<file path="src/rtl/line_drawing_control.sv">
// Line drawing control FSM: sequences the datapath through setup,
// a four-cycle per-pixel plot loop, and a held completion state.
module line_drawing_control (
   input  logic clk,
   input  logic reset,
   input  logic start,
   input  logic steep,
   input  logic x0_gt_x1,
   input  logic x_lte_x1,
   output logic ld_initial,
   output logic ld_steep,
   output logic swap_1,
   output logic swap_2,
   output logic ld_delta_x,
   output logic ld_delta_y,
   output logic ld_y_step,
   output logic ld_err,
   output logic ld_y,
   output logic ld_x,
   output logic plot_EN,
   output logic incr_err,
   output logic incr_y,
   output logic decr_err,
   output logic incr_x,
   output logic update_x0_y0,
   output logic Done
);

   typedef enum logic [3:0] {
      ST_IDLE   = 4'd0,
      ST_LOAD   = 4'd1,
      ST_STEEP  = 4'd2,
      ST_SWAP1  = 4'd3,
      ST_SWAP2  = 4'd4,
      ST_DELTA  = 4'd5,
      ST_INIT   = 4'd6,
      ST_PLOT   = 4'd7,
      ST_ADJ    = 4'd8,
      ST_ADV    = 4'd9,
      ST_CHECK  = 4'd10,
      ST_UPDATE = 4'd11,
      ST_DONE   = 4'd12
   } state_t;

   state_t r_state;
   state_t w_next;

   // State register; reset forces IDLE at once, even mid-line.
   always_ff @(posedge clk or posedge reset) begin
      if (reset) begin
         r_state <= ST_IDLE;
      end else begin
         r_state <= w_next;
      end
   end

   // Next state and state-decoded strobes; CHECK gives x one cycle to settle.
   always_comb begin
      w_next       = r_state;
      ld_initial   = 1'b0;
      ld_steep     = 1'b0;
      swap_1       = 1'b0;
      swap_2       = 1'b0;
      ld_delta_x   = 1'b0;
      ld_delta_y   = 1'b0;
      ld_y_step    = 1'b0;
      ld_err       = 1'b0;
      ld_y         = 1'b0;
      ld_x         = 1'b0;
      plot_EN      = 1'b0;
      incr_err     = 1'b0;
      incr_y       = 1'b0;
      decr_err     = 1'b0;
      incr_x       = 1'b0;
      update_x0_y0 = 1'b0;
      Done         = 1'b0;
      case (r_state)
         ST_IDLE: begin
            if (start) w_next = ST_LOAD;
         end
         ST_LOAD: begin
            ld_initial = 1'b1;
            w_next     = ST_STEEP;
         end
         ST_STEEP: begin
            ld_steep = 1'b1;
            w_next   = ST_SWAP1;
         end
         ST_SWAP1: begin
            swap_1 = steep;
            w_next = ST_SWAP2;
         end
         ST_SWAP2: begin
            swap_2 = x0_gt_x1;
            w_next = ST_DELTA;
         end
         ST_DELTA: begin
            ld_delta_x = 1'b1;
            ld_delta_y = 1'b1;
            ld_y_step  = 1'b1;
            w_next     = ST_INIT;
         end
         ST_INIT: begin
            ld_err = 1'b1;
            ld_y   = 1'b1;
            ld_x   = 1'b1;
            w_next = ST_PLOT;
         end
         ST_PLOT: begin
            plot_EN  = 1'b1;
            incr_err = 1'b1;
            w_next   = ST_ADJ;
         end
         ST_ADJ: begin
            incr_y   = 1'b1;
            decr_err = 1'b1;
            w_next   = ST_ADV;
         end
         ST_ADV: begin
            incr_x = 1'b1;
            w_next = ST_CHECK;
         end
         ST_CHECK: begin
            w_next = x_lte_x1 ? ST_PLOT : ST_UPDATE;
         end
         ST_UPDATE: begin
            update_x0_y0 = 1'b1;
            w_next       = ST_DONE;
         end
         ST_DONE: begin
            Done = 1'b1;
            if (!start) w_next = ST_IDLE;
         end
         default: begin
            w_next = ST_IDLE;
         end
      endcase
   end

endmodule
</file>
<file path="config.mk">
export PLATFORM = ihp-sg13g2
export DESIGN_NAME = line_drawing_control
export DESIGN_NICKNAME = d
export VERILOG_FILES = /design/src/rtl/line_drawing_control.sv
export SDC_FILE = /design/constraint.sdc
export NUM_CORES = 1
export LEC_CHECK = 0
export BUFFER_PORTS_ARGS = -buffer_cell sg13g2_buf_1
export CELL_PAD_IN_SITES_DETAIL_PLACEMENT = 1
export CELL_PAD_IN_SITES_GLOBAL_PLACEMENT = 1
export CORE_AREA = 22 22 85 88
export CTS_BUF_LIST = sg13g2_buf_4
export DETAILED_ROUTE_END_ITERATION = 8
export DIE_AREA = 0 0 107 110
export PLACE_DENSITY = 0.43
export SETUP_SLACK_MARGIN = 0.15
export SLEW_MARGIN = 20
export SYNTH_ARGS = -nofsm -noshare
export SYNTH_HDL_FRONTEND = slang
export SYNTH_SLANG_ARGS = --single-unit
</file>
<file path="constraint.sdc">
create_clock -name clk -period 1.19 [get_ports clk]
set_input_delay 0.0595 -clock clk [delete_from_list [all_inputs] [get_ports clk]]
set_output_delay 0.0595 -clock clk [all_outputs]
set_load 0.02 [all_outputs]
</file>
# Word level (Yosys, flattened, before mapping)
# Index checks and enable logic that the tools add are counted.
[word_totals]
register_bits = 4
input_bits = 6
word_cells = 32
[classes]
reduce_logical = 2
n_eq_ne = 14
mux = 15
[ops]
columns = ["cell", "n"]
rows = [
  ["one-hot mux 4 bit (13 select lines)", 1],
  ["== test 4 bit (second input constant)", 5],
  ["== test 4 x 3 -> 1 bit (second input constant)", 4],
  ["2-to-1 mux 4 bit", 3],
  ["2-to-1 mux 1 bit", 11],
  ["== test 4 x 2 -> 1 bit (second input constant)", 2],
  ["== test 4 x 1 -> 1 bit (second input constant)", 1],
  ["logical NOT 4 bit", 1],
  ["inequality test 2 bit (second input constant)", 2],
  ["AND reduction 2 bit", 1],
]

# Depth between registers and ports, before layout
# Gate-level depths: netlist (run 1).
[depth]
ltp_word = 3
ltp_mapped = 4

# Worst setup path after synthesis (run 1)
# OpenSTA, ideal clock, no wires.
[synth_path]
kind = "register to output"
from = "register r_state[2]"
to = "output port incr_y"
t_arrival_ns = 0.815
path_stages_with_launch = 5
setup_slack_ns = 0.315
cell_sequence = "dfrbpq_1 > buf_8 > nand2b_1 > nor3_1 > buf_1"
[synth_via]
elab_chain_cells = 2
[synth_rtl]
columns = ["element", "line", "text"]
rows = [
  ["from (decl)", "45", "state_t r_state;"],
  ["from (signal assigned)", "53", "r_state <= w_next;"],
  ["== test 4 bit", "--", ""],
  ["2-to-1 mux 1 bit", "--", ""],
  ["to (decl)", "22", "output logic incr_y,"],
]
# Every way passes these cells.

# Worst setup path in the final report (run 1)
[layout_path]
from = "register r_state[3]"
to = "output port ld_y"
[layout_via]
elab_chain_cells = 2
[layout_rtl]
columns = ["element", "line", "text"]
rows = [
  ["== test 4 x 3 -> 1 bit", "77", "case (r_state)"],
  ["2-to-1 mux 1 bit", "77", ""],
  ["to (decl)", "18", "output logic ld_y,"],
]
# Every way passes these cells.

==> results.json, run 1 <==
{
  "crit_family": "buffers and inverters",
  "seqPwrFrac_pct": 37.8,
  "rsz0062_at_grt": "yes",
  "yosysSeqAreaShare_pct": 30.25,
  "grt_overflow": 0,
  "worst-setup-path-type": "reg2out",
  "path_max_fanout": 6,
  "grt_pass1_wl_um": 2592,
  "grt_max_degree": 9,
  "layout_setup_ws_ps": 236.0,
  "status": "completed",
  "hpwlAfterDp_um": 1471,
  "fmax_mhz": 1048,
  "dp_worst_setup_slack_ps": 347.0,
  "crit_path_start": "r_state[3]$_DFFE_PP0P_",
  "clkSlewWorstSetupHoldPaths_ps": 30,
  "firstDrtPassIters": 2,
  "start_kind": "flop",
  "detail_route.wl_per_cell_um": 24.31,
  "n_tap_cell": 0,
  "final_core_util_pct": 18.50,
  "power.clock.fraction_pct": 14.7,
  "ir_worst_vdd_uv": 2765,
  "cts-htree-levels": 1,
  "max_stage_delay_ps": 210,
  "layout_commonest_cell": "buf_1",
  "power.switching_w": 0.0003538,
  "via_per_inst": 4.956,
  "fin_setup_tns_ps": 0,
  "detail_route.drc_violations": 0,
  "grt.total_usage_pct": 2.103,
  "seq_area_um2": 196.0,
  "syn_avg_cell_area_um2": 13.22,
  "first_global_vias": 374,
  "drive_gt1_share_pct": 11.76,
  "regMostFlops": "r_state",
  "num-fill-cells": 327,
  "clkSinkCount": 4,
  "reg_top3": "r_state: 4 flops",
  "gp_congestion": 0.4684,
  "postCtsSetupBuffers": 0,
  "core_mm2": 0.004041,
  "final-hold-violation-count": 0,
  "crit_chain": "buf_2, nand2b_1, nor2_1, buf_1",
  "ctsResizeCount": 0,
  "ys_types": 17,
  "maxSlewViolCount": 0,
  "worst_r2r_path_depth": 4,
  "place_area_um2": 694.9,
  "fin_crit_sh_pct": 80.17,
  "nets": 76,
  "antenna_found_initial": 0,
  "netSwitchingFraction_pct": 40.18,
  "clk_path_buf_depth": 2,
  "cts_root_buf": "buf_4",
  "synth_nets": 55,
  "largest_reg_flops": 4,
  "ant_nets": 0,
  "die-height_um": 110,
  "endpoint": "ld_y",
  "vias": 337,
  "hold_buffers": 0,
  "multi_input_area_um2": 299.4,
  "r2r_slack_ps": 400,
  "final_cell_mix": "22 x buf_1, 6 x nor2_1, 5 x a21oi_1",
  "n_antenna_cell": 0,
  "cap_violations": 0,
  "drv_fanout": 0,
  "r2r-start": "r_state[2]$_DFFE_PP0P_",
  "hold_class": "in2reg",
  "reg2reg_to": "r_state[3]$_DFFE_PP0P_",
  "setup_violations": 0,
  "die_w_um": 107,
  "cp_data_required_time_ps": 1130,
  "slew_headroom_pct": 93.66,
  "min_period_ps": 954.0,
  "powerDensity_mw_per_mm2": 1178,
  "worst-path-stages": 4,
  "crit_arrival_ps": 890,
  "drt_iter0_markers": 34,
  "drt_wl_total_um": 1653,
  "cellLeakagePower_nw": 199.7,
  "power.internal_w": 0.0005266,
  "finish.instance_area_um2": 747.5,
  "ios": 23,
  "port_buffers": 22,
  "area_delta_synth_final_pct": 15.41,
  "fin_worst_skew_ps": 1.535,
  "tightest_slew_ps": 159.0,
  "end_kind": "primary output",
  "rows": 17,
  "crit_slowest_cell": "dfrbpq_1",
  "dieArea_mm2": 0.01177,
  "synth_area_um2": 647.7,
  "crit_buf_inv": 2,
  "start_util_pct": 16.03,
  "p_comb_share_pct": 47.4,
  "cts_tree": "done",
  "synthCells": 49,
  "ys_ff_latch": 4,
  "cts_buffers": 3,
  "clk_latency_ps": 150,
  "ys_warn_count": 1
}
==> metal layers <==
layer,track usage (%),share of wire [%],wire [um]
Metal2,6.495,69,1138
Metal3,2.389,31,514
Metal4,0,0,0
Metal5,0,0,0
==> power by group through the flow <==
stage          logic [W]  clock network, W  registers [W]
2_1_floorplan   0.000428                 0       0.000309
3_3_place_gp    0.000427                 0       0.000336
3_5_place_dp    0.000419                 0       0.000335
4_1_cts         0.000421          0.000132       0.000334
5_1_grt         0.000472          0.000142       0.000342
6_report        0.000418          0.000130       0.000333
==> how the worst min path moves through the flow <==
stage / startpoint / to / slack [ps] / cells past startpoint
after floorplan: start / r_state[2]$_DFFE_PP0P_ / 200 / 2
after global placement: start / r_state[2]$_DFFE_PP0P_ / 320 / 3
after detailed placement: start / r_state[2]$_DFFE_PP0P_ / 330 / 3
after CTS: start / r_state[2]$_DFFE_PP0P_ / 170 / 3
after global routing: reset / r_state[3]$_DFFE_PP0P_ / 190 / 2
final: start / r_state[2]$_DFFE_PP0P_ / 160 / 3
==> area by class of cell <==
| cell class | count | area share (%) |
|---|---|---|
| timing repair buffer | 25 | 25.00 |
| inverter | 4 | 2.913 |
| sequential | 4 | 26.21 |
| clock buffer | 3 | 5.825 |
| multi-input combinational | 32 | 40.05 |
==> synthesized netlist by cell type <==
library cell	count	area, um2
dfrbpq_1	4	196.0
nor2_1	6	43.55
nor3_1	4	36.29
nor4_1	2	21.77
buf_1	6	43.55
nand2b_1	3	27.22
a21o_1	3	38.10
and2_1	2	18.14
o21ai_1	1	9.072
inv_1	4	21.77
buf_16	1	45.36
buf_8	2	47.17
nand3b_1	1	12.70
nand3_1	1	9.072
nand2_1	3	21.77
nor2_2	1	10.89
a21oi_1	5	45.36
==> logic make-up (layout without fill, tap and decap cells) <==
logic type,Yosys count,count (layout),synth area share [%]
simple gates,23,23,31.09
compound gates,9,9,14.29
buf+inv,13,32,24.37
flops,4,4,30.25
==> worst min-delay path, cell delays in order <==
cell and delay (ps):
buf_1 70, a21oi_1 90, o21ai_1 50
==> metrics by stage <==
| step | hold WS (ps) | power (W) | instances |
|---|---|---|---|
| after floorplan | 200.9 | 0.0007372 | 49 |
| final | 159.3 | 0.0008806 | 68 |
| after detailed placement | 326.5 | 0.0007543 | 65 |
| after CTS | 166.6 | 0.0008866 | 68 |
| after global placement | 320.5 | 0.0007636 | 65 |
| after global routing | 194.3 | 0.0009564 | 68 |
(Power assumes the default switching activity.)
==> inputs of run 2 (changes only) <==
--- a/config.mk
+++ b/config.mk
@@ -12,7 +12,7 @@
 export CTS_BUF_LIST = sg13g2_buf_4
 export DETAILED_ROUTE_END_ITERATION = 8
 export DIE_AREA = 0 0 107 110
-export PLACE_DENSITY = 0.43
+export PLACE_DENSITY = 0.44
 export SETUP_SLACK_MARGIN = 0.15
 export SLEW_MARGIN = 20
 export SYNTH_ARGS = -nofsm -noshare
==> constraint.sdc (replaced) <==
create_clock -name clk -period 0.8 [get_ports clk]
set_input_delay 0.04 -clock clk [delete_from_list [all_inputs] [get_ports clk]]
set_output_delay 0.04 -clock clk [all_outputs]
set_load 0.02 [all_outputs]
==> results.json, run 2 (synthesized netlist as in run 1, its figures left out) <==
{
  "power.internal_w": 0.001283,
  "fmax_mhz": 1227,
  "vias": 472,
  "via_per_inst": 4.917,
  "final-hold-violation-count": 0,
  "firstDrtPassIters": 4,
  "grt_pass1_wl_um": 3564,
  "dieArea_mm2": 0.01177,
  "layout_commonest_cell": "buf_1",
  "area_delta_synth_final_pct": 94.96,
  "num-fill-cells": 318,
  "port_buffers": 22,
  "cp_data_required_time_ps": 760,
  "die-height_um": 110,
  "hpwlAfterDp_um": 1495,
  "reg_top3": "r_state: 4 flops",
  "drt_wl_total_um": 2372,
  "maxSlewViolCount": 0,
  "netSwitchingFraction_pct": 38.61,
  "clk_path_buf_depth": 2,
  "crit_slowest_cell": "dfrbpq_2",
  "cts_tree": "done",
  "fin_worst_skew_ps": 1.933,
  "grt_max_degree": 8,
  "clk_latency_ps": 160,
  "clkSinkCount": 4,
  "power.switching_w": 0.0008071,
  "hold_class": "in2async",
  "detail_route.drc_violations": 0,
  "end_kind": "primary output",
  "cellLeakagePower_nw": 172.9,
  "n_antenna_cell": 0,
  "power.clock.fraction_pct": 9.6,
  "start_kind": "flop",
  "regMostFlops": "r_state",
  "drv_fanout": 0,
  "final_cell_mix": "23 x buf_1, 18 x buf_2, 10 x buf_8, 6 x nor2_2, 5 x inv_1",
  "tightest_slew_ps": 142.6,
  "crit_buf_inv": 2,
  "drt_iter0_markers": 27,
  "core_mm2": 0.004041,
  "ir_worst_vdd_uv": 6276,
  "violations": "negative setup slack",
  "worst-setup-path-type": "reg2out",
  "detail_route.wl_per_cell_um": 24.71,
  "finish.instance_area_mm2": 0.001263,
  "fin_crit_sh_pct": 101.9,
  "grt_overflow": 0,
  "cap_violations": 0,
  "drive_gt1_share_pct": 60.42,
  "gp_congestion": 0.4668,
  "whs_ps": 156.9,
  "clkSlewWorstSetupHoldPaths_ps": 30,
  "rsz0062_at_grt": "yes",
  "layout_setup_ws_ps": -14.87,
  "powerDensity_mw_per_mm2": 1655,
  "crit_arrival_ps": 770,
  "min_period_ps": 814.9,
  "largest_reg_flops": 4,
  "place_area_um2": 747.5,
  "first_global_vias": 511,
  "crit_family": "flip-flops",
  "cts_root_buf": "buf_4",
  "setup_violations": 5,
  "ios": 23,
  "nets": 103,
  "start_util_pct": 16.03,
  "path_max_fanout": 7,
  "n_tap_cell": 0,
  "seqPwrFrac_pct": 24.8,
  "antenna_found_initial": 0,
  "grt.total_usage_pct": 2.920,
  "cts_buffers": 3,
  "die_w_um": 107,
  "status": "finished, violations left",
  "cts-htree-levels": 1,
  "ant_nets": 0,
  "crit_chain": "buf_1, nand2_2, nor2_2, buf_2",
  "p_comb_share_pct": 65.6,
  "slew_headroom_pct": 94.31,
  "max_stage_delay_ps": 210,
  "rows": 17
}
run 2: changes by cell type in the layout (fill, tap and decap cells not counted), sizes merged:
cell | previous run | this run
inv | 4 | 5
buf | 28 | 55
run 2: through the flow:
stage | setup TNS (ps) | total power (W) | worst slack [ps] | instances | util, %
3_3_place_gp | 0 | 0.001229 | 36.59 | 65 | 18.50
6_report | -49.27 | 0.002090 | -14.87 | 96 | 31.25
4_1_cts | -13.89 | 0.001878 | -6.976 | 91 | 28.20
3_5_place_dp | 0 | 0.001229 | 20.81 | 65 | 18.50
2_1_floorplan | 0 | 0.001141 | 62.10 | 49 | -
5_1_grt | -644.1 | 0.002222 | -58.54 | 96 | 31.25
run 2: repair_timing:
action                                  4_1_cts  5_1_grt
endpoints found under the setup margin       21       21
pin swaps                                    10        5
setup buffers                                22        5
gates resized for setup                      39       14
hold buffers                                  0        0
run 2: worst reg2reg max path, delay by kind of cell, from the launching register on:
family                 cells  stage delay, ps
AND/OR/NAND/NOR            1              80
buffers and inverters      4             340
flip-flops                 1             210
AO/OA/AOI/OAI              1              50
run 2: layer usage:
metal | share of wire [%] | GRT usage, % | routed length [um] | vias to the layer above
Metal1 | - | - | - | 252
Metal2 | 72 | 9.355 | 1710 | 214
Metal3 | 27 | 3.057 | 631 | 6
Metal4 | 1.3 | 0 | 31 | 0
Metal5 | 0 | 0 | 0 | -
run 2: final timing paths:
check,cells past startpoint,startpoint,slack [ps],endpoint
max in group asynchronous,2,reset,620,r_state[1]$_DFFE_PP0P_
min in group clk,3,start,160,r_state[2]$_DFFE_PP0P_
max,4,r_state[1]$_DFFE_PP0P_,-10,ld_y
max reg2reg,6,r_state[1]$_DFFE_PP0P_,-10,r_state[1]$_DFFE_PP0P_
min,2,reset,160,r_state[0]$_DFFE_PP0P_
min reg2reg,2,r_state[3]$_DFFE_PP0P_,430,r_state[3]$_DFFE_PP0P_
run 2: area by class of cell:
type                    instances  area (um2)  area share, %
flip-flops and latches          4       203.2          16.09
repair buffers                 52       580.6          45.98
inverters                       4       21.77          1.724
clock inverters                 1       5.443         0.4310
multi-input cells              32       408.2          32.33
clock buffers                   3       43.55          3.448
run 2: power by group through the flow:
stage | registers, W | logic (W) | clock network [W]
detailed placement | 0.000530 | 0.000700 | 0
finish | 0.000518 | 0.00137 | 0.000200
floorplan | 0.000470 | 0.000671 | 0
CTS | 0.000515 | 0.00116 | 0.000201
global route | 0.000533 | 0.00148 | 0.000210
global placement | 0.000524 | 0.000705 | 0
